This run uses the ASAP7 PDK with modified .lib files. The gates' delay, capacitance and power values were changed, so the results differ from those of the original ASAP7. The other PDK files (.lef, .gds, wire RC) are unchanged.

<file path="src/rtl/axicb_resp_router.sv">
// ============================================================================
// Module      : axicb_resp_router
// Description : Return-path router for the crossbar arbiter. Records each
//               accepted grant in order and steers in-order response bursts
//               back to the requester that issued them.
//               Optional macro AXICB_ORPHAN_DROP_EN: accept and drop responses
//               that arrive with nothing outstanding, flagging orphan_err.
// Revision    : 1.0 - initial release
// ============================================================================
`default_nettype none

module axicb_resp_router #(
    parameter int REQ_NB  = 4,
    parameter int OSTD_NB = 4,
    parameter int DATA_W  = 8
) (
    input  logic                           aclk,
    input  logic                           aresetn,
    input  logic                           srst,
    input  logic                           req_valid,
    input  logic [REQ_NB-1:0]              req_grant,
    input  logic                           req_ready_in,
    output logic                           req_ready,
    input  logic                           s_rvalid,
    output logic                           s_rready,
    input  logic                           s_rlast,
    input  logic [DATA_W-1:0]              s_rdata,
    output logic [REQ_NB-1:0]              m_rvalid,
    input  logic [REQ_NB-1:0]              m_rready,
    output logic                           m_rlast,
    output logic [DATA_W-1:0]              m_rdata,
    output logic [$clog2(OSTD_NB+1)-1:0]   outstanding
`ifdef AXICB_ORPHAN_DROP_EN
    ,
    output logic                           orphan_err
`endif
);

    localparam int IDX_W = $clog2(OSTD_NB);
    localparam int PTR_W = IDX_W + 1;
    localparam int CNT_W = $clog2(OSTD_NB + 1);

    logic [REQ_NB-1:0] mem_q [OSTD_NB];
    logic [PTR_W-1:0]  wptr_q, wptr_d;
    logic [PTR_W-1:0]  rptr_q, rptr_d;
    logic [CNT_W-1:0]  outstanding_q;

    logic              w_rst_act;
    logic              w_empty;
    logic              w_full;
    logic [REQ_NB-1:0] w_head;
    logic              w_route_rdy;
    logic              w_push;
    logic              w_pop;

    assign w_rst_act = !aresetn || srst;

    // Extra pointer MSB separates the full case from the empty case.
    assign w_empty = (wptr_q == rptr_q);
    assign w_full  = (wptr_q[IDX_W-1:0] == rptr_q[IDX_W-1:0]) &&
                     (wptr_q[PTR_W-1] != rptr_q[PTR_W-1]);

    assign w_head      = w_empty ? '0 : mem_q[rptr_q[IDX_W-1:0]];
    assign w_route_rdy = |(w_head & m_rready);

    assign req_ready = req_ready_in && (w_rst_act || !w_full);
    assign w_push    = req_valid && req_ready && (|req_grant) && !w_rst_act;

    assign m_rvalid = w_rst_act ? '0 : (w_head & {REQ_NB{s_rvalid}});
    assign m_rdata  = s_rdata;
    assign m_rlast  = s_rlast;

`ifdef AXICB_ORPHAN_DROP_EN
    assign s_rready = !w_rst_act && (w_route_rdy || w_empty);
`else
    assign s_rready = !w_rst_act && w_route_rdy;
`endif

    // Orphan beats (empty FIFO) never pop.
    assign w_pop = s_rvalid && s_rready && s_rlast && !w_empty;

    assign wptr_d = wptr_q + PTR_W'(w_push);
    assign rptr_d = rptr_q + PTR_W'(w_pop);

    always_ff @(posedge aclk or negedge aresetn) begin
        if (!aresetn) begin
            wptr_q        <= '0;
            rptr_q        <= '0;
            outstanding_q <= '0;
        end else if (srst) begin
            wptr_q        <= '0;
            rptr_q        <= '0;
            outstanding_q <= '0;
        end else begin
            wptr_q        <= wptr_d;
            rptr_q        <= rptr_d;
            outstanding_q <= CNT_W'(wptr_d - rptr_d);
        end
    end

    // Entry contents are only read when valid, so storage needs no reset.
    always_ff @(posedge aclk) begin
        if (w_push) begin
            mem_q[wptr_q[IDX_W-1:0]] <= req_grant;
        end
    end

    assign outstanding = outstanding_q;

`ifdef AXICB_ORPHAN_DROP_EN
    logic orphan_err_q;

    always_ff @(posedge aclk or negedge aresetn) begin
        if (!aresetn) begin
            orphan_err_q <= 1'b0;
        end else if (srst) begin
            orphan_err_q <= 1'b0;
        end else if (s_rvalid && w_empty) begin
            orphan_err_q <= 1'b1;
        end
    end

    assign orphan_err = orphan_err_q;
`endif

    a_grant_onehot : assert property (@(posedge aclk) disable iff (!aresetn)
        (req_valid && req_ready && (|req_grant)) |-> $onehot(req_grant));

endmodule

`default_nettype wire

</file>
<file path="config.mk">
export PLATFORM = asap7
export DESIGN_NAME = axicb_resp_router
export DESIGN_NICKNAME = d
export VERILOG_FILES = /design/src/rtl/axicb_resp_router.sv
export SDC_FILE = /design/constraint.sdc
export NUM_CORES = 1
export LEC_CHECK = 0
export ABC_CLOCK_PERIOD_IN_PS = 561
export BUFFER_PORTS_ARGS = -buffer_cell BUFx2_ASAP7_75t_R
export CORE_MARGIN = 0.75
export CORE_UTILIZATION = 41
export CORNER = TC
export DETAILED_ROUTE_END_ITERATION = 8
export GPL_TIMING_DRIVEN = 0
export PLACE_DENSITY = 0.69
export SLEW_MARGIN = 40
export SYNTH_ARGS = -nofsm -noshare
export SYNTH_HDL_FRONTEND = slang
export SYNTH_SLANG_ARGS = --single-unit
export TC_NLDM_LIB_FILES = /design/modified/asap7sc7p5t_AO_RVT_TT_nldm_211120.lib /design/modified/asap7sc7p5t_INVBUF_RVT_TT_nldm_220122.lib /design/modified/asap7sc7p5t_OA_RVT_TT_nldm_211120.lib /design/modified/asap7sc7p5t_SIMPLE_RVT_TT_nldm_211120.lib /design/modified/asap7sc7p5t_SEQ_RVT_TT_nldm_220123.lib
</file>
<file path="constraint.sdc">
# times in ps, capacitances in fF
create_clock -name aclk -period 561 [get_ports aclk]
set_input_delay 28.05 -clock aclk [delete_from_list [all_inputs] [get_ports aclk]]
set_output_delay 28.05 -clock aclk [all_outputs]
set_load 3 [all_outputs]
</file>
<file path="asap7_excerpts/config.mk">
# Some lines of asap7/config.mk
# The design's config.mk overrides what is set with ?=.
export DONT_USE_CELLS          = *x1p*_ASAP7* *xp*_ASAP7*
export DONT_USE_CELLS          += SDF* ICG*
export MIN_ROUTING_LAYER       ?= M2
export MIN_CLK_ROUTING_LAYER   ?= M4
export MAX_ROUTING_LAYER       ?= M7
</file>
<file path="asap7_excerpts/tech.lef">
# Some lines of asap7/lef/asap7_tech_1x_201209.lef
LAYER M1
  TYPE ROUTING ;
  DIRECTION VERTICAL ;
  PITCH 0.036 ;
  WIDTH 0.018 ;
END M1
LAYER M2
  TYPE ROUTING ;
  DIRECTION HORIZONTAL ;
  WIDTH 0.018 ;
  PITCH 0.045 0.036 ;
END M2
LAYER M3
  TYPE ROUTING ;
  DIRECTION VERTICAL ;
  PITCH 0.036 ;
  WIDTH 0.018 ;
END M3
LAYER M4
  TYPE ROUTING ;
  DIRECTION HORIZONTAL ;
  PITCH 0.048 ;
  WIDTH 0.024 ;
END M4
LAYER M5
  TYPE ROUTING ;
  DIRECTION VERTICAL ;
  PITCH 0.048 ;
  WIDTH 0.024 ;
END M5
LAYER M6
  TYPE ROUTING ;
  DIRECTION HORIZONTAL ;
  PITCH 0.064 ;
  WIDTH 0.032 ;
END M6
LAYER M7
  TYPE ROUTING ;
  DIRECTION VERTICAL ;
  PITCH 0.064 ;
  WIDTH 0.032 ;
  TYPE ROUTING ;
  DIRECTION VERTICAL ;
END M7
# Some lines of asap7/lef/asap7sc7p5t_28_R_1x_220121a.lef
SITE asap7sc7p5t
  CLASS CORE ;
  SIZE 0.054 BY 0.270 ;
END asap7sc7p5t
</file>
<file path="asap7_excerpts/setRC.tcl">
# Some lines of asap7/setRC.tcl
# kohm/um and fF/um, for estimates until the routed wires are extracted.
set_layer_rc -layer M2 -resistance 4.62311E-02 -capacitance 1.84542E-01
set_layer_rc -layer M3 -resistance 3.63251E-02 -capacitance 1.53955E-01
set_layer_rc -layer M4 -resistance 2.03083E-02 -capacitance 1.89434E-01
set_layer_rc -layer M5 -resistance 1.93005E-02 -capacitance 1.71593E-01
set_layer_rc -layer M6 -resistance 1.18619E-02 -capacitance 1.76146E-01
set_layer_rc -layer M7 -resistance 1.25311E-02 -capacitance 1.47030E-01
set_wire_rc -signal -resistance 3.23151E-02 -capacitance 1.73323E-01
set_wire_rc -clock -resistance 5.13971E-02 -capacitance 1.44549E-01
</file>
<file path="asap7_excerpts/modified/cells.lib">
/* modified .lib (not the original values) */
/* An excerpt, not the whole library; the values are the modified ones that the flow read. Cells:
   for some kinds of gate, the type with the most instances after synthesis (run 1). It also covers
   part of the worst setup path after layout (run 1). Some of that path's arcs have their delay
   table, with only the index points near the path's slews and loads. Where several tables fit an
   arc's edges, the slowest sets its delay; tables that set no delay on this path are left out.
   Further tables are examples, with their first few index points only. Units and nominal
   conditions, the same in each file, are given once. Other cells, attributes and tables are
   omitted. */
/* /design/modified/asap7sc7p5t_AO_RVT_TT_nldm_211120.lib (modified) */
library (asap7sc7p5t_AO_RVT_TT_nldm_211120) {
  delay_model : table_lookup;
  capacitive_load_unit (1,ff);
  leakage_power_unit : "1pW";
  time_unit : "1ps";
  voltage_unit : "1V";
  nom_voltage : 0.7;
  lu_table_template (delay_template_7x7_x1) {
    variable_1 : input_net_transition;
    variable_2 : total_output_net_capacitance;
  }
  power_lut_template (power_template_7x7_x1) {
    variable_1 : input_transition_time;
    variable_2 : total_output_net_capacitance;
  }
  cell (AO21x1_ASAP7_75t_R) {
    area : 0.08748;
    leakage_power () {
      value : 50.9599;
    }
    pin (Y) {
      direction : output;
      function : "(A1 * A2) + (B)";
      internal_power () {
        related_pin : "B";
        when : "(!A1 * !A2)";
        rise_power (power_template_7x7_x1) {
          index_1 ("5, 10");
          index_2 ("0.72, 1.44");
          values ( \
            "0.114211, 0.118792", \
            "0.109511, 0.113833" \
          );
        }
      }
    }
    pin (A1) {
      direction : input;
      capacitance : 0.617188;
    }
    pin (A2) {
      direction : input;
      capacitance : 0.632722;
    }
    pin (B) {
      direction : input;
      capacitance : 0.633518;
    }
  }
  cell (AO22x1_ASAP7_75t_R) {
    area : 0.13122;
    pin (Y) {
      direction : output;
      function : "(A1 * A2) + (B1 * B2)";
      timing () {
        related_pin : "A1";
        timing_sense : positive_unate;
        timing_type : combinational;
        when : "(A2 * !B1 * B2)";
        cell_fall (delay_template_7x7_x1) {
          index_1 ("10, 20");
          index_2 ("0.72, 1.44, 2.88");
          values ( \
            "25.2704, 28.4158, 33.7189", \
            "27.8271, 30.9673, 36.2719" \
          );
        }
      }
    }
    pin (A1) {
      direction : input;
      capacitance : 0.414347;
    }
    pin (A2) {
      direction : input;
      capacitance : 0.453519;
    }
    pin (B1) {
      direction : input;
      capacitance : 0.440595;
    }
    pin (B2) {
      direction : input;
      capacitance : 0.470021;
    }
  }
}
/* /design/modified/asap7sc7p5t_INVBUF_RVT_TT_nldm_220122.lib (modified) */
library (asap7sc7p5t_INVBUF_RVT_TT_nldm_211120) {
  lu_table_template (delay_template_7x7_x1) {
    variable_1 : input_net_transition;
    variable_2 : total_output_net_capacitance;
  }
  cell (BUFx2_ASAP7_75t_R) {
    area : 0.0729;
    leakage_power () {
      value : 91.4054;
    }
    pin (Y) {
      direction : output;
      function : "A";
    }
    pin (A) {
      direction : input;
      capacitance : 0.641135;
    }
  }
  cell (BUFx6f_ASAP7_75t_R) {
    area : 0.1458;
    pin (Y) {
      direction : output;
      function : "A";
      timing () {
        related_pin : "A";
        timing_sense : positive_unate;
        timing_type : combinational;
        cell_rise (delay_template_7x7_x1) {
          index_1 ("80, 160");
          index_2 ("5.76, 11.52, 23.04");
          values ( \
            "54.9076, 61.9306, 74.7937", \
            "69.7159, 77.0965, 90.0024" \
          );
        }
      }
    }
    pin (A) {
      direction : input;
      capacitance : 1.44344;
    }
  }
  cell (INVx1_ASAP7_75t_R) {
    area : 0.04374;
    leakage_power () {
      value : 36.3227;
    }
    pin (Y) {
      direction : output;
      function : "!A";
      timing () {
        related_pin : "A";
        timing_sense : negative_unate;
        timing_type : combinational;
        cell_rise (delay_template_7x7_x1) {
          index_1 ("5, 10");
          index_2 ("0.72, 1.44, 2.88");
          values ( \
            "11.1205, 15.8444, 25.0766", \
            "14.006, 18.7016, 27.8738" \
          );
        }
      }
    }
    pin (A) {
      direction : input;
      capacitance : 0.799707;
    }
  }
}
/* /design/modified/asap7sc7p5t_OA_RVT_TT_nldm_211120.lib (modified) */
library (asap7sc7p5t_OA_RVT_TT_nldm_211120) {
  lu_table_template (delay_template_7x7_x1) {
    variable_1 : input_net_transition;
    variable_2 : total_output_net_capacitance;
  }
  cell (OA21x2_ASAP7_75t_R) {
    area : 0.10206;
    leakage_power () {
      value : 115.584;
    }
    pin (Y) {
      direction : output;
      function : "(A1 * B) + (A2 * B)";
      timing () {
        related_pin : "A2";
        timing_sense : positive_unate;
        timing_type : combinational;
        cell_rise (delay_template_7x7_x1) {
          index_1 ("5, 10, 20");
          index_2 ("1.44, 2.88");
          values ( \
            "22.9473, 27.0607", \
            "24.594, 28.7086", \
            "28.0913, 32.2436" \
          );
        }
      }
    }
    pin (A1) {
      direction : input;
      capacitance : 0.771011;
    }
    pin (A2) {
      direction : input;
      capacitance : 0.812998;
    }
    pin (B) {
      direction : input;
      capacitance : 0.795989;
    }
  }
}
/* /design/modified/asap7sc7p5t_SIMPLE_RVT_TT_nldm_211120.lib (modified) */
library (asap7sc7p5t_SIMPLE_RVT_TT_nldm_211120) {
  lu_table_template (delay_template_7x7_x1) {
    variable_1 : input_net_transition;
    variable_2 : total_output_net_capacitance;
  }
  power_lut_template (power_template_7x7_x1) {
    variable_1 : input_transition_time;
    variable_2 : total_output_net_capacitance;
  }
  cell (AND2x2_ASAP7_75t_R) {
    area : 0.08748;
    leakage_power () {
      value : 70.3994;
    }
    pin (Y) {
      direction : output;
      function : "(A * B)";
      internal_power () {
        related_pin : "B";
        rise_power (power_template_7x7_x1) {
          index_1 ("5, 10, 20");
          index_2 ("1.44, 2.88, 5.76");
          values ( \
            "0.220622, 0.23061, 0.240838", \
            "0.216361, 0.226239, 0.236701", \
            "0.208685, 0.214418, 0.223542" \
          );
        }
      }
    }
    pin (A) {
      direction : input;
      capacitance : 0.463993;
    }
    pin (B) {
      direction : input;
      capacitance : 0.505269;
    }
  }
  cell (AND3x1_ASAP7_75t_R) {
    area : 0.08748;
    pin (Y) {
      direction : output;
      function : "(A * B * C)";
      timing () {
        related_pin : "C";
        timing_sense : positive_unate;
        timing_type : combinational;
        cell_rise (delay_template_7x7_x1) {
          index_1 ("10, 20");
          index_2 ("0.72, 1.44");
          values ( \
            "28.8984, 33.3518", \
            "30.9826, 35.4243" \
          );
        }
      }
    }
    pin (A) {
      direction : input;
      capacitance : 0.566165;
    }
    pin (B) {
      direction : input;
      capacitance : 0.530894;
    }
    pin (C) {
      direction : input;
      capacitance : 0.530198;
    }
  }
  cell (FAx1_ASAP7_75t_R) {
    area : 0.20412;
    leakage_power () {
      value : 82.7537;
    }
    pin (CON) {
      direction : output;
      function : "(!A * !B) + (!A * !CI) + (!B * !CI)";
      timing () {
        related_pin : "CI";
        timing_sense : negative_unate;
        timing_type : combinational;
        when : "(A * !B)";
        cell_fall (delay_template_7x7_x1) {
          index_1 ("10, 20, 40");
          index_2 ("0.72, 1.44");
          values ( \
            "15.4654, 19.6664", \
            "18.5076, 22.7351", \
            "23.9528, 29.0853" \
          );
        }
      }
    }
    pin (SN) {
      direction : output;
      function : "(A * B * !CI) + (A * !B * CI) + (!A * B * CI) + (!A * !B * !CI)";
    }
    pin (A) {
      direction : input;
      capacitance : 2.44813;
    }
    pin (B) {
      direction : input;
      capacitance : 2.67559;
    }
    pin (CI) {
      direction : input;
      capacitance : 2.00258;
    }
  }
  cell (NAND2x1_ASAP7_75t_R) {
    area : 0.08748;
    leakage_power () {
      value : 33.7571;
    }
    pin (Y) {
      direction : output;
      function : "(!A) + (!B)";
      timing () {
        related_pin : "B";
        timing_sense : negative_unate;
        timing_type : combinational;
        cell_rise (delay_template_7x7_x1) {
          index_1 ("10, 20");
          index_2 ("1.44, 2.88, 5.76");
          values ( \
            "16.7241, 24.1837, 38.8521", \
            "21.3105, 28.7674, 43.371" \
          );
        }
      }
    }
    pin (A) {
      direction : input;
      capacitance : 1.43577;
    }
    pin (B) {
      direction : input;
      capacitance : 1.43598;
    }
  }
  cell (NOR2x1_ASAP7_75t_R) {
    area : 0.08748;
    leakage_power () {
      value : 55.8027;
    }
    pin (Y) {
      direction : output;
      function : "(!A * !B)";
      timing () {
        related_pin : "A";
        timing_sense : negative_unate;
        timing_type : combinational;
        cell_rise (delay_template_7x7_x1) {
          index_1 ("5, 10");
          index_2 ("0.72, 1.44, 2.88");
          values ( \
            "11.3003, 14.7164, 21.4461", \
            "13.1311, 16.5741, 23.3388" \
          );
        }
      }
    }
    pin (A) {
      direction : input;
      capacitance : 1.09148;
    }
    pin (B) {
      direction : input;
      capacitance : 1.10873;
    }
  }
  cell (OR2x4_ASAP7_75t_R) {
    area : 0.11664;
    leakage_power () {
      value : 94.2283;
    }
    pin (Y) {
      direction : output;
      function : "(A) + (B)";
    }
    pin (A) {
      direction : input;
      capacitance : 0.727808;
    }
    pin (B) {
      direction : input;
      capacitance : 0.748732;
    }
  }
  cell (OR4x1_ASAP7_75t_R) {
    area : 0.10206;
    pin (Y) {
      direction : output;
      function : "(A) + (B) + (C) + (D)";
      timing () {
        related_pin : "D";
        timing_sense : positive_unate;
        timing_type : combinational;
        cell_fall (delay_template_7x7_x1) {
          index_1 ("10, 20");
          index_2 ("1.44, 2.88");
          values ( \
            "57.1876, 66.2268", \
            "59.7705, 68.8087" \
          );
        }
      }
    }
    pin (A) {
      direction : input;
      capacitance : 0.858492;
    }
    pin (B) {
      direction : input;
      capacitance : 0.794671;
    }
    pin (C) {
      direction : input;
      capacitance : 0.788799;
    }
    pin (D) {
      direction : input;
      capacitance : 0.816814;
    }
  }
  cell (TIEHIx1_ASAP7_75t_R) {
    area : 0.04374;
    leakage_power () {
      value : 0.42088;
    }
    pin (H) {
      direction : output;
      function : "1";
    }
  }
  cell (XNOR2x2_ASAP7_75t_R) {
    area : 0.16038;
    leakage_power () {
      value : 85.1533;
    }
    pin (Y) {
      direction : output;
      function : "(A * B) + (!A * !B)";
      timing () {
        related_pin : "B";
        timing_sense : negative_unate;
        timing_type : combinational;
        when : "!A";
        cell_fall (delay_template_7x7_x1) {
          index_1 ("5, 10, 20");
          index_2 ("1.44, 2.88");
          values ( \
            "36.5186, 40.4287", \
            "38.106, 41.98", \
            "40.9149, 44.8148" \
          );
        }
      }
    }
    pin (A) {
      direction : input;
      capacitance : 0.943475;
    }
    pin (B) {
      direction : input;
      capacitance : 0.912138;
    }
  }
}
/* /design/modified/asap7sc7p5t_SEQ_RVT_TT_nldm_220123.lib (modified) */
library (asap7sc7p5t_SEQ_RVT_TT_nldm_220123) {
  lu_table_template (delay_template_7x7) {
    variable_1 : input_net_transition;
    variable_2 : total_output_net_capacitance;
  }
  power_lut_template (passive_power_template_7x1) {
    variable_1 : input_transition_time;
  }
  cell (DFFASRHQNx1_ASAP7_75t_R) {
    area : 0.37908;
    pin (QN) {
      direction : output;
      function : "IQN";
      timing () {
        related_pin : "CLK";
        timing_sense : non_unate;
        timing_type : rising_edge;
        cell_rise (delay_template_7x7) {
          index_1 ("80, 160");
          index_2 ("5.76, 11.52, 23.04");
          values ( \
            "122.097, 152.463, 209.93", \
            "135.518, 165.822, 223.296" \
          );
        }
      }
    }
    pin (CLK) {
      direction : input;
      capacitance : 0.573995;
    }
    pin (D) {
      direction : input;
      capacitance : 0.696482;
    }
    pin (RESETN) {
      direction : input;
      capacitance : 0.91734;
    }
    pin (SETN) {
      direction : input;
      capacitance : 1.33852;
    }
    ff (IQN,IQNN) {
      clear : "!SETN";
      clocked_on : "CLK";
      next_state : "!D";
      preset : "!RESETN";
    }
  }
  cell (DFFHQNx1_ASAP7_75t_R) {
    area : 0.2916;
    leakage_power () {
      value : 156.221;
    }
    pin (QN) {
      direction : output;
      function : "IQN";
    }
    pin (CLK) {
      direction : input;
      capacitance : 0.588673;
      internal_power () {
        when : "(!D * !QN)";
        fall_power (passive_power_template_7x1) {
          index_1 ("5, 10");
          values ( \
            "0.418901, 0.416396" \
          );
        }
      }
    }
    pin (D) {
      direction : input;
      capacitance : 0.692939;
    }
    ff (IQN,IQNN) {
      clocked_on : "CLK";
      next_state : "!D";
    }
  }
}
</file>
Results with the modified .lib:
; Yosys cells after proc, flatten, opt, wreduce, memory -nomap -nowiden
; Memory sizes are Yosys's and may differ from the RTL's.
; Cells that the tools add are included.
[word_totals]
regBits = 9
ram_bits = 16
inputBits = 23
output_inout_bits = 18
wordCells = 36
memories = 1
[memory_table]
columns = name, depth, word_bits, read_ports, rd_clocked_by_memory_dff, write_ports, line
row1 = mem_q, 4, 4, 1, 0, 1, 43  ; logic [REQ_NB-1:0] mem_q [OSTD_NB];
[op_classes]
addsub = 3
n_eq_ne = 3
muxes = 7
bitwise = 2
reduce_logical = 17
[ops]
columns = cell, n
row1 = 1-bit logical AND, 9
row2 = 3-bit two-way mux, 3
row3 = 4-bit AND, 2
row4 = 4-bit two-way mux, 2
row5 = 4-bit OR reduction, 2
row6 = 3-bit by 1-bit adder with 3-bit output, 2
row7 = 1-bit logical NOT, 4
row8 = 3-bit == test, 1
row9 = 3-bit subtractor, 1
row10 = 2-bit == test, 1
row11 = 1-bit logical OR, 2
row12 = 1-bit two-way mux, 2
row13 = 1-bit != test, 1

; Longest topological paths before layout
; Gate-level depths: netlist (run 1).
[depth]
depth_word = 11
mapped_depth = 15
depth_no_buf = 12

; Worst setup path before layout (run 1)
; OpenSTA, ideal clock, no wires.
[synth_timing]
kind = register -> register
from = register rptr_q[0]
to = register outstanding_q[2] (netlist: outstanding[2])
setup_time_ps = 25.2
arrival_ps = 586.1
t_required_ps = 535.8
path_slack_ps = -50.2
path_stages_with_launch = 15
n_path_buf = 2
path_cell_list = DFFASRHQNx1 > BUFx4f > AND2x2 > AOI21x1 > AO22x1 > OR4x1 > BUFx6f > NAND2x1 > NAND3x1 > FAx1 > XNOR2x2 > XNOR2x2 > XNOR2x2 > AND3x1 > OA21x2
[synth_between]
elab_chain_cells = 11
word_cells_on_any_way = 22
[synth_rtl]
columns = element, line
row1 = from (decl), 45  ; logic [PTR_W-1:0] rptr_q, rptr_d;
row2 = from (signal assigned), 96  ; rptr_q <= rptr_d;
row3 = memory read 4 x 4 bit (tied with other cells), n/a
row4 = 4-bit two-way mux / 1-bit logical AND (equally long branches), "63, 60"
row5 = 4-bit AND / 1-bit logical NOT (equally long branches), "64, 66"
row6 = 4-bit OR reduction / 1-bit logical OR (equally long branches), "64, 66"
row7 = 1-bit logical AND (on tied branches), "76, 66"
row8 = 1-bit logical AND (on tied branches) (3 in a row), "80, 67"
row9 = 3-bit by 1-bit adder with 3-bit output (on tied branches), "83, 82"
row10 = 3-bit subtractor (*), 97  ; outstanding_q <= CNT_W'(wptr_d - rptr_d);
row11 = 3-bit two-way mux (*), 90  ; end else if (srst) begin
row12 = to (signal assigned), 97
row13 = to (decl), 46  ; logic [CNT_W-1:0] outstanding_q;
; Every way passes the cells marked *; elsewhere a longest branch is shown, timed or not.

; Worst setup path in the final report (run 1)
; Same ends and word-level chain as after synthesis.

; Cells and area after synthesis (run 1), for the excerpt's cell types
[synth_cells_by_type]
columns = cell, n, total_area_um2
row1 = AO21x1, 20, 1.750
row2 = DFFHQNx1, 16, 4.666
row3 = AND2x2, 16, 1.400
row4 = NOR2x1, 16, 1.400
row5 = BUFx2, 12, 0.875
row6 = NAND2x1, 11, 0.962
row7 = DFFASRHQNx1, 9, 3.412
row8 = OA21x2, 8, 0.816
row9 = AND3x1, 8, 0.700
row10 = INVx1, 8, 0.350
row11 = XNOR2x2, 5, 0.802
row12 = BUFx6f, 2, 0.292
row13 = AO22x1, 2, 0.262
row14 = OR2x4, 2, 0.233
row15 = OR4x1, 2, 0.204
row16 = FAx1, 1, 0.204
row17 = TIEHIx1, 1, 0.044
row18 = other types (19), 40, 4.870
row19 = total, 179, 23.241

; Cell delays on the worst setup path of the routed design (run 1)
; Extracted parasitics: loads include the wires, and delays are computed at the effective capacitance, not at the whole load.
[layout_launch]
kind = register -> register
launch_clk_at_ps = 90.9
[layout_path_arcs]
columns = cell, pins, edges, input_wire_delay_ps, input_transition_ps, output_load_fF, arc_delay_ps, out_arrival_ps
row1 = DFFASRHQNx1, CLK->QN, rise->rise, 0.0, 83.1, 7.30, 130.1, 221.0
row2 = BUFx6f, A->Y, rise->rise, 1.0, 98.8, 7.72, 60.3, 282.3
row3 = NAND2x1, B->Y, rise->fall, 1.6, 30.3, 0.89, 15.8, 299.6
row4 = OA21x2, B->Y, fall->fall, 0.1, 17.8, 1.46, 24.1, 323.8
row5 = AO22x1, A1->Y, fall->fall, 0.2, 13.0, 0.84, 26.6, 350.5
row6 = OR4x1, D->Y, fall->fall, 0.0, 11.4, 2.50, 64.0, 414.6
row7 = BUFx6f, A->Y, fall->fall, 0.3, 37.0, 9.00, 49.4, 464.2
row8 = AO21x1, A1->Y, fall->fall, 0.5, 26.4, 2.04, 29.8, 494.6
row9 = NAND2x1, B->Y, fall->rise, 0.1, 18.2, 2.47, 25.6, 520.3
row10 = FAx1, CI->CON, rise->fall, 0.3, 37.8, 0.85, 24.2, 544.9
row11 = XNOR2x2, B->Y, fall->rise, 0.0, 28.7, 1.01, 36.2, 581.2
row12 = XNOR2x2, B->Y, rise->fall, 0.1, 12.5, 0.87, 37.3, 618.5
row13 = XNOR2x2, B->Y, fall->rise, 0.0, 11.5, 1.92, 33.4, 652.0
row14 = AND3x1, C->Y, rise->rise, 0.1, 16.2, 0.88, 31.1, 683.2
row15 = OA21x2, A2->Y, rise->rise, 0.1, 17.1, 0.75, 25.1, 708.4
[layout_path_end]
arrival_ps = 708.5
t_required_ps = 641.1
path_slack_ps = -67.3

Results with the modified .lib:
==> results of run 1 <==
-- repair_timing --
item                                   CTS  global route
setup buffers                            5             1
hold buffers                            15             0
gates resized for setup                 12             0
setup endpoints to repair                2             2
pin swaps                                2             1
cloned                                   1             0
endpoints found under the hold margin   27             0
-- metal layers --
metal / GRT usage / vias to the layer above / part of all wire
M1: - / 717 / -
M2: 0.1562 / 901 / 0.39
M3: 0.1451 / 100 / 0.48
M4: 0.01721 / 22 / 0.091
M5: 0.02568 / 0 / 0.035
M6: 0 / 0 / 0
M7: 0 / - / 0
-- worst max-delay path by stage --
stage                                end  slack [ps]  cells past startpoint
after detailed placement  outstanding[2]         -77                     13
after global routing      outstanding[2]         -86                     14
final                     outstanding[2]         -67                     14
after global placement    outstanding[2]         -76                     13
after floorplan           outstanding[2]         -33                     13
after CTS                 outstanding[2]         -71                     14
-- cells in the mapped netlist, types with 2 or more instances --
cell type,count
AND2x2,16
AO21x1,20
OR2x4,2
AND4x2,2
AND3x2,2
BUFx2,12
AOI21x1,7
OA211x2,3
OA21x2,8
AND3x1,8
DFFASRHQNx1,9
DFFHQNx1,16
AO32x1,2
OR2x2,2
NOR2x1,16
XOR2x2,3
OR4x1,2
NAND3x1,4
XNOR2x2,5
INVx1,8
BUFx6f,2
AO22x1,2
NAND2x1,11
AND4x1,5
-- state kept, by name, indices dropped and copies added (netlist names) --
name,count
mem_q,16
outstanding,3
wptr_q,3
rptr_q,3
-- worst reg2reg max path, delay by kind of cell (launching register included) --
| kind | cells | stage delay, ps |
|---|---|---|
| adders and majority gates | 1 | 25 |
| xor gates and xnor gates | 3 | 107 |
| buffers and inverters | 2 | 111 |
| DFF | 1 | 130 |
| and+or+nand+nor | 4 | 138 |
| AOI/OAI and AO/OA | 4 | 106 |
-- report_power, final --
group / switching [mW] / total (mW) / internal [mW]
sequential: 0.00344 / 0.0401 / 0.0366
combinational: 0.0178 / 0.0384 / 0.0206
clock: 0.0204 / 0.0260 / 0.00554
-- kinds of logic after synthesis --
group,Yosys count
and+or+nand+nor,74
AOI/OAI and AO/OA,43
buffers and inverters,27
DFF,25
xor gates and xnor gates,8
adders and majority gates,1
other,1
-- through the flow --
step | std cells | worst slack (ps) | setup TNS (ps) | hold slack (ps) | power [mW]
after global placement | 273 | -76.41 | -76.41 | 47.34 | 0.07312
after global routing | 299 | -86.46 | -163.3 | 4.630 | 0.1086
after CTS | 298 | -70.89 | -101.1 | 1.478 | 0.1043
final | 299 | -67.32 | -123.4 | 1.856 | 0.1045
after floorplan | 187 | -32.53 | -32.53 | 1.597 | 0.06735
after detailed placement | 273 | -76.88 | -76.88 | 47.64 | 0.07331
-- area by class of cell --
cell class | instances | area share
Clock buffer | 3 | 0.007194
Sequential cell | 25 | 0.2657
Timing Repair Buffer | 54 | 0.1372
Clock inverter | 1 | 0.002878
Tie cell | 9 | 0.01295
Buffer | 17 | 0.05564
Multi-Input combinational cell | 126 | 0.4494
Tap cell | 54 | 0.05180
Inverter | 10 | 0.01727
==> out/summary.txt, run 1 <==
Synthesis Warnings: 1
RR Endpoint: outstanding[2]
H-tree depth: 1
Cell mode on critical path: XNOR2x2
Wirelength, routed: 430 um
Number of port buffers: 32
Register area: 8.077 sq um
Ant diodes: 0
RePlAce Congestion: 0.5112
Reg2reg start: rptr_q[0]
Complex-gate fraction of the synthesized area: 0.1882
Die Span Y: 9.028 um
Post-DRT Antenna Nets: 0
Critical path's slowest cell: DFFASRHQNx1
Core Util, Final: 0.5556
Most frequent cells in the layout: BUFx2 (61), AO21x1 (20), NOR2x1 (16), DFFHQNx1 (16), AND2x2 (12)
Asr flop ratio synth: 0.3600
CP Buf/Inv Count: 2
XOR/XNOR Fraction of Synth Area: 0.05521
Layout cell share with drive strength beyond 1: 0.5184
Final Cycle Share: 1.120
Max Freq: 1.592 GHz
Worst EP required: 641 ps
DRC viols: 0
Largest family of logic cells by synthesized area: simple AND/OR/NAND/NOR gates
HPWL after DPL: 315.7 um
Seq/Total Area, Yosys: 0.3476
Vias in the first global route: 1,752
Final Skew: 12.32 ps
Worst vdd ir: 1.197 mV
Ys flop type: DFFHQNx1
Failing checks: setup timing
Synth Instances: 179
Min-Delay Path Class: primary input to asynchronous set/reset pin
Reg2reg setup slack: -67 ps
Syn Area/Cell: 0.1298 sq um
Commonest non-fill, non-tap cell in the layout: BUFx2
Crit. Startpoint: rptr_q[0]
Final nets: 270
Slew @ Worst Pin: 101.8 ps
M2 wire length: 166 um
Total GRT Usage: 0.07090
Top cells by area, synth: DFFHQNx1 (20%), DFFASRHQNx1 (15%), AO21x1 (7.5%)
Crit path max fanout: 5
Clock transition at path regs: 83 ps
Num CTS Buffers: 3
Area share of fa/ha/maj cells after synthesis: 0.008783
Kind of critical path: flip-flop to flip-flop
Final Hold Viols: 0
Worst skew pair latency: 94 ps
Post-synthesis simple-gate area fraction: 0.3061
RSZ-0062 raised after global routing: true
Post-Syn Area: 23.24 sq um
Die width: 9.028 um
Final min period: 628.3 ps
Max Cap Violations: 0
Maximum clock path buffer count: 2
Routed wl M3: 207 um
Status: finished, violations left
Critical Path End Type: flip-flop
P per Cell Area: 3436 nW/um^2
CTS tree: done
Multi-input logic area: 13.66 sq um
Slew HR: 0.6817
R2R cell count: 14
P_leak: 16.53 nW
Finished Cell Area: 30.40 sq um
Largest net degree at the start of global routing: 16
Clock sinks: 25
Wirelength per Cell: 1.438 um
Number of distinct library cells after synthesis: 36
First-pass GRT wire length: 732 um
Core area: 54.72 sq um
Pins Over Slew Limit: 0
Arr. time, crit path: 708 ps
First drt pass iteration count: 3
Yosys reg bits: 25
# IOs: 41
Initial DRC Count: 4
Area grow syn2layout: 30.80%
Fill count: 327
DP Area: 27.89 sq um
Setup ws final: -67.32 ps
Final setup viols: 2
Largest delay share family, worst path: simple AND/OR/NAND/NOR gates
Vias per inst: 5.819
Type of origin of the critical path: flip-flop
Row cnt: 27
M4 wire length: 39 um
Initial core utilization: 0.4247
CTS Root Cell: BUFx2
Yosys top cell by area: DFFHQNx1
Yosys top cell area share: 0.2008
Via count: 1,740
Grt total ovfl: 0
Die ar.: 81.50 sq um
Worst path max stage delay: 130 ps
Worst path cell trace: BUFx6f -> NAND2x1 -> OA21x2 -> AO22x1 -> OR4x1 -> BUFx6f -> AO21x1 -> NAND2x1 -> FAx1 -> XNOR2x2 -> XNOR2x2 -> XNOR2x2 -> AND3x1 -> OA21x2
No activity file was read; power rests on OpenSTA's default activity.
==> run 2, diff against run 1 <==
--- a/config.mk
+++ b/config.mk
@@ -6,7 +6,7 @@
 export NUM_CORES = 1
 export LEC_CHECK = 0
 export ABC_CLOCK_PERIOD_IN_PS = 561
-export BUFFER_PORTS_ARGS = -buffer_cell BUFx2_ASAP7_75t_R
+export BUFFER_PORTS_ARGS = -buffer_cell BUFx4_ASAP7_75t_R
 export CORE_MARGIN = 0.75
 export CORE_UTILIZATION = 41
 export CORNER = TC
Results with the modified .lib:
==> out/summary.txt, run 2 (same netlist as run 1, synthesis figures left out) <==
Total GRT Usage: 0.06866 (was 0.07090)
Commonest non-fill, non-tap cell in the layout: BUFx4 (was BUFx2)
Vias per inst: 5.732 (was 5.819)
Final setup viols: 2 (unchanged)
Die width: 9.028 um (unchanged)
Initial core utilization: 0.4247 (unchanged)
Slew HR: 0.6756 (was 0.6817)
Core area: 54.72 sq um (unchanged)
TNS Setup: -130.4 ps (was -123.4 ps)
Dpl ws: -79.60 ps (was -76.88 ps)
Final Skew: 11.26 ps (was 12.32 ps)
Kind of critical path: flip-flop to flip-flop (unchanged)
Pins Over Slew Limit: 0 (unchanged)
RSZ-0062 raised after global routing: true (unchanged)
Max Freq: 1.574 GHz (was 1.592 GHz)
HPWL after DPL: 315.3 um (was 315.7 um)
Wirelength per Cell: 1.436 um (was 1.438 um)
Most frequent cells in the layout: BUFx4 (32), BUFx2 (30), AO21x1 (20), NOR2x1 (16), DFFHQNx1 (16) (was BUFx2 (61), AO21x1 (20), NOR2x1 (16), DFFHQNx1 (16), AND2x2 (12))
Arr. time, crit path: 715 ps (was 708 ps)
Grt total ovfl: 0 (unchanged)
Fill count: 329 (was 327)
M4 wire length: 32 um (was 39 um)
Num CTS Buffers: 3 (unchanged)
RePlAce Congestion: 0.5064 (was 0.5112)
Largest net degree at the start of global routing: 16 (unchanged)
Slew @ Worst Pin: 103.8 ps (was 101.8 ps)
Min-Delay Path Class: primary input to flip-flop (was primary input to asynchronous set/reset pin)
Clock sinks: 25 (unchanged)
Maximum clock path buffer count: 2 (unchanged)
First drt pass iteration count: 2 (was 3)
# IOs: 41 (unchanged)
H-tree depth: 1 (unchanged)
First-pass GRT wire length: 702 um (was 732 um)
M2 wire length: 174 um (was 166 um)
Initial DRC Count: 52 (was 4)
Final Hold Viols: 0 (unchanged)
Type of origin of the critical path: flip-flop (unchanged)
Fin Hold WS: 5.740 ps (was 1.856 ps)
P_leak: 17.42 nW (was 16.53 nW)
Wirelength, routed: 428 um (was 430 um)
Max FFs per register: 16 (unchanged)
Hold path startpoint: srst
Final min period: 635.3 ps (was 628.3 ps)
P per Cell Area: 3342 nW/um^2 (was 3436 nW/um^2)
Worst vdd ir: 1.238 mV (was 1.197 mV)
Critical Path End Type: flip-flop (unchanged)
Layout cell share with drive strength beyond 1: 0.5082 (was 0.5184)
Reg2reg setup slack: -74 ps (was -67 ps)
Max Cap Violations: 0 (unchanged)
Clock transition at path regs: 84 ps (was 83 ps)
Status: finished, violations left (unchanged)
Total power: 0.1029 mW (was 0.1045 mW)
CTS tree: done (unchanged)
Reg2reg start: rptr_q[0] (unchanged)
Die Span Y: 9.028 um (unchanged)
Hold depth: 4
Vias in the first global route: 1,656 (was 1,752)
Row cnt: 27 (unchanged)
Number of port buffers: 32 (unchanged)
Post-DRT Antenna Nets: 0 (unchanged)
Hold-critical path endpoint: outstanding[1]
RR Endpoint: outstanding[2] (unchanged)
Final Cycle Share: 1.132 (was 1.120)
Ant diodes: 0 (unchanged)
Failing checks: setup timing (unchanged)
Routed wl M3: 208 um (was 207 um)
R2R cell count: 13 (was 14)
Final nets: 269 (was 270)
CTS Root Cell: BUFx2 (unchanged)
Die ar.: 81.50 sq um (unchanged)
DRC viols: 0 (unchanged)
Crit path max fanout: 6 (was 5)
Worst EP required: 641 ps (about the same)
Worst skew pair latency: 93 ps (was 94 ps)
Setup ws final: -74.29 ps (was -67.32 ps)
Area grow syn2layout: 32.43% (was 30.80%)
Via count: 1,708 (was 1,740)
## run 2: through the flow
step,cell area [sq um],cells,utilization
finish,30.78,298,0.5625
global route,30.78,298,0.5625
CTS,30.69,297,0.5609
detailed placement,28.82,273,0.5268
global placement,28.82,273,0.5268
floorplan,23.98,187,-
## run 2: worst max path at each step
stage,depth (start not counted),start,end
2_1_floorplan,13,rptr_q[0],outstanding[2]
4_1_cts,13,rptr_q[0],outstanding[2]
6_report,13,rptr_q[0],outstanding[2]
3_3_place_gp,13,rptr_q[0],outstanding[2]
5_1_grt,13,rptr_q[0],outstanding[2]
3_5_place_dp,13,rptr_q[0],outstanding[2]
## run 2: timing repair
| action | in CTS | in global routing |
|---|---|---|
| pin swaps | 1 | 1 |
| gates cloned | 1 | 0 |
| gates resized for setup | 2 | 1 |
| setup buffers | 5 | 0 |
| setup endpoints to repair | 2 | 2 |
| hold endpoints to repair | 27 | 1 |
| hold buffers | 14 | 1 |
## run 2: cell type report
type	count	area (sq um)	area share
multi-input combinational	126	13.36	0.4339
sequential	25	8.077	0.2624
timing repair buffer	53	4.884	0.1587
buffer	17	1.662	0.05400
tap	54	1.575	0.05116
inverter	10	0.5249	0.01705
tie	9	0.3937	0.01279
clock buffer	3	0.2187	0.007106
clock inverter	1	0.08748	0.002842
## run 2: layer usage
| layer | part of all wire | track usage |
|---|---|---|
| M5 | 0.028 | 0.02295 |
| M4 | 0.075 | 0.01252 |
| M6 | 0 | 0 |
| M2 | 0.41 | 0.1554 |
| M3 | 0.49 | 0.1415 |
| M7 | 0 | 0 |
## run 2: critical path, cell delays in order, from the launching register on
cell and delay, ps:
DFFASRHQNx1 133, BUFx3 70, OA21x2 34, AO22x2 26, OR4x1 63, BUFx6f 50
AO21x1 30, NAND2x1 26, FAx1 25, XNOR2x2 37, XNOR2x2 37, XNOR2x2 33
AND3x1 31, OA21x2 25
## run 2: power breakdown
group	switching, mW	internal, mW	total, mW	leakage, nW
Clock	0.0203	0.00555	0.0259	0.210
Sequential	0.00333	0.0366	0.0400	3.25
Combinational	0.0170	0.0200	0.0370	14.0
Total	0.0407	0.0622	0.103	17.4
==> run 3, diff against run 2 <==
--- a/config.mk
+++ b/config.mk
@@ -8,11 +8,12 @@
 export ABC_CLOCK_PERIOD_IN_PS = 561
 export BUFFER_PORTS_ARGS = -buffer_cell BUFx4_ASAP7_75t_R
 export CORE_MARGIN = 0.75
-export CORE_UTILIZATION = 41
+export CORE_UTILIZATION = 49
 export CORNER = TC
 export DETAILED_ROUTE_END_ITERATION = 8
 export GPL_TIMING_DRIVEN = 0
-export PLACE_DENSITY = 0.69
+export PLACE_DENSITY = 0.79
+export RECOVER_POWER = 25
 export SLEW_MARGIN = 40
 export SYNTH_ARGS = -nofsm -noshare
 export SYNTH_HDL_FRONTEND = slang
Results with the modified .lib:
==> out/summary.txt, run 3 (same netlist as run 1, synthesis figures left out) <==
P per Cell Area: 3308 nW/um^2 (was 3342 nW/um^2)
Num CTS Buffers: 3 (unchanged)
Max Cap Violations: 0 (unchanged)
RePlAce Congestion: 0.5180 (was 0.5064)
Min-Delay Path Class: primary input to flip-flop (unchanged)
R2R cell count: 13 (unchanged)
Final Cycle Share: 1.124 (was 1.132)
Grt total ovfl: 0 (unchanged)
P_leak: 17.17 nW (was 17.42 nW)
CTS tree: done (unchanged)
Post-DRT Antenna Nets: 0 (unchanged)
Worst path max stage delay: 132 ps (was 133 ps)
DRC viols: 0 (unchanged)
Row cnt: 25 (was 27)
Critical path's slowest cell: DFFASRHQNx1 (unchanged)
Failing checks: setup timing (unchanged)
Placed Cells: 269 (was 273)
CTS Root Cell: BUFx2 (unchanged)
Dpl ws: -66.04 ps (was -79.60 ps)
Arr. time, crit path: 709 ps (was 715 ps)
HPWL after DPL: 323.2 um (was 315.3 um)
Die width: 8.386 um (was 9.028 um)
Pins Over Slew Limit: 0 (unchanged)
CP Buf/Inv Count: 2 (unchanged)
Area grow syn2layout: 31.05% (was 32.43%)
Slew HR: 0.6676 (was 0.6756)
Initial core utilization: 0.5021 (was 0.4247)
Slew @ Worst Pin: 106.4 ps (was 103.8 ps)
Initial DRC Count: 9 (was 52)
Final Non-Filler Cells: 292 (was 298)
Total GRT Usage: 0.07918 (was 0.06866)
Die ar.: 70.33 sq um (was 81.50 sq um)
Die Span Y: 8.386 um (was 9.028 um)
Largest net degree at the start of global routing: 15 (was 16)
Setup ws final: -69.68 ps (was -74.29 ps)
Crit path max fanout: 8 (was 6)
Commonest non-fill, non-tap cell in the layout: BUFx4 (unchanged)
Worst skew pair latency: 92 ps (was 93 ps)
Wirelength per Cell: 1.469 um (was 1.436 um)
First drt pass iteration count: 2 (unchanged)
Max FFs per register: 16 (unchanged)
Critical Path End Type: flip-flop (unchanged)
Reg2reg start: rptr_q[0] (unchanged)
Worst vdd ir: 1.113 mV (was 1.238 mV)
Layout cell share with drive strength beyond 1: 0.5000 (was 0.5082)
Wirelength, routed: 429 um (was 428 um)
Final min period: 630.7 ps (was 635.3 ps)
Hold depth: 4 (unchanged)
Total power: 0.1007 mW (was 0.1029 mW)
Via count: 1,784 (was 1,708)
Vias in the first global route: 1,698 (was 1,656)
Max Freq: 1.586 GHz (was 1.574 GHz)
Type of origin of the critical path: flip-flop (unchanged)
H-tree depth: 1 (unchanged)
# IOs: 41 (unchanged)
Maximum clock path buffer count: 2 (unchanged)
Clock transition at path regs: 76 ps (was 84 ps)
Final nets: 267 (was 269)
Clock sinks: 25 (unchanged)
RSZ-0062 raised after global routing: true (unchanged)
Core area: 46.29 sq um (was 54.72 sq um)
Reg2reg setup slack: -70 ps (was -74 ps)
Most frequent cells in the layout: BUFx4 (32), BUFx2 (29), AO21x1 (20), NOR2x1 (16), DFFHQNx1 (16) (was BUFx4 (32), BUFx2 (30), AO21x1 (20), NOR2x1 (16), DFFHQNx1 (16))
Vias per inst: 6.110 (was 5.732)
Status: finished, violations left (unchanged)
Final Skew: 11.04 ps (was 11.26 ps)
Worst EP required: 639 ps (was 641 ps)
Cell mode on critical path: XNOR2x2 (unchanged)
Largest delay share family, worst path: simple AND/OR/NAND/NOR gates (was flip-flops)
Core Util, Final: 0.6580 (was 0.5625)
Kind of critical path: flip-flop to flip-flop (unchanged)
Ant diodes: 0 (unchanged)
RR Endpoint: outstanding[2] (unchanged)
Final setup viols: 2 (unchanged)
Number of port buffers: 32 (unchanged)
TNS Setup: -121.4 ps (was -130.4 ps)
Worst path cell trace: INVx3 -> NAND2x1 -> AO32x1 -> OR4x1 -> BUFx6f -> AO21x1 -> NAND2x1 -> FAx1 -> XNOR2x2 -> XNOR2x2 -> XNOR2x2 -> AND3x1 -> OA21x2 (was BUFx3 -> OA21x2 -> AO22x2 -> OR4x1 -> BUFx6f -> AO21x1 -> NAND2x1 -> FAx1 -> XNOR2x2 -> XNOR2x2 -> XNOR2x2 -> AND3x1 -> OA21x2)
Hold path startpoint: s_rlast (was srst)
Final Hold Viols: 0 (unchanged)
First-pass GRT wire length: 713 um (was 702 um)
Hold-critical path endpoint: outstanding[0] (was outstanding[1])
==> run 3: cell count changes in the layout (fill, tap and decap cells not counted), sizes merged <==
cell  previous run  this run
BUF             73        71
==> run 3: cell type report <==
cell class	instances	area [sq um]
fillers	264	15.83
multi-input cells	126	13.34
flip-flops and latches	25	8.077
repair buffers	51	4.724
plain buffers	17	1.662
well taps	50	1.458
inverters	10	0.5249
tie cells	9	0.3937
clock buffers	3	0.2187
clock inverters	1	0.05832
==> run 3: worst min-delay path, stage by stage <==
cell and delay, ps:
BUFx4 34, AND2x2 28, AOI22x1 10, OA21x2 27
==> run 3: metal layers <==
layer / up-vias / routed length, um / global-route usage
M1: 712 / - / -
M2: 958 / 162 / 0.1743
M3: 91 / 216 / 0.1648
M4: 23 / 35 / 0.02044
M5: 0 / 15 / 0.02401
M6: 0 / 0 / 0
M7: - / 0 / 0
==> run 3: where the power goes <==
part / switching (mW) / internal [mW]
Clock: 0.0189 / 0.00511
Sequential: 0.00333 / 0.0366
Combinational: 0.0171 / 0.0198
==> run 3: stage by stage <==
| step | area (sq um) | hold WS [ps] |
|---|---|---|
| floorplan | 23.98 | 1.597 |
| global route | 30.46 | 4.175 |
| detailed placement | 28.71 | 45.42 |
| finish | 30.46 | 4.093 |
| CTS | 30.11 | 2.798 |
| global placement | 28.71 | 45.12 |
==> run 3: how the worst max path moves through the flow <==
stage,start,to,slack [ps],cells past startpoint
after detailed placement,rptr_q[0],outstanding[2],-66,13
after global placement,rptr_q[0],outstanding[2],-65,13
after floorplan,rptr_q[0],outstanding[2],-33,13
after CTS,rptr_q[0],outstanding[2],-72,14
after global routing,rptr_q[0],outstanding[2],-87,13
final,rptr_q[0],outstanding[2],-70,13
==> run 3: repair_timing <==
action / CTS / global route
hold buffers: 14 / 0
hold endpoints to repair: 26 / 0
gates cloned: 0 / 1
setup buffers: 1 / 3
endpoints found under the setup margin: 2 / 2
gates resized for setup: 1 / 1
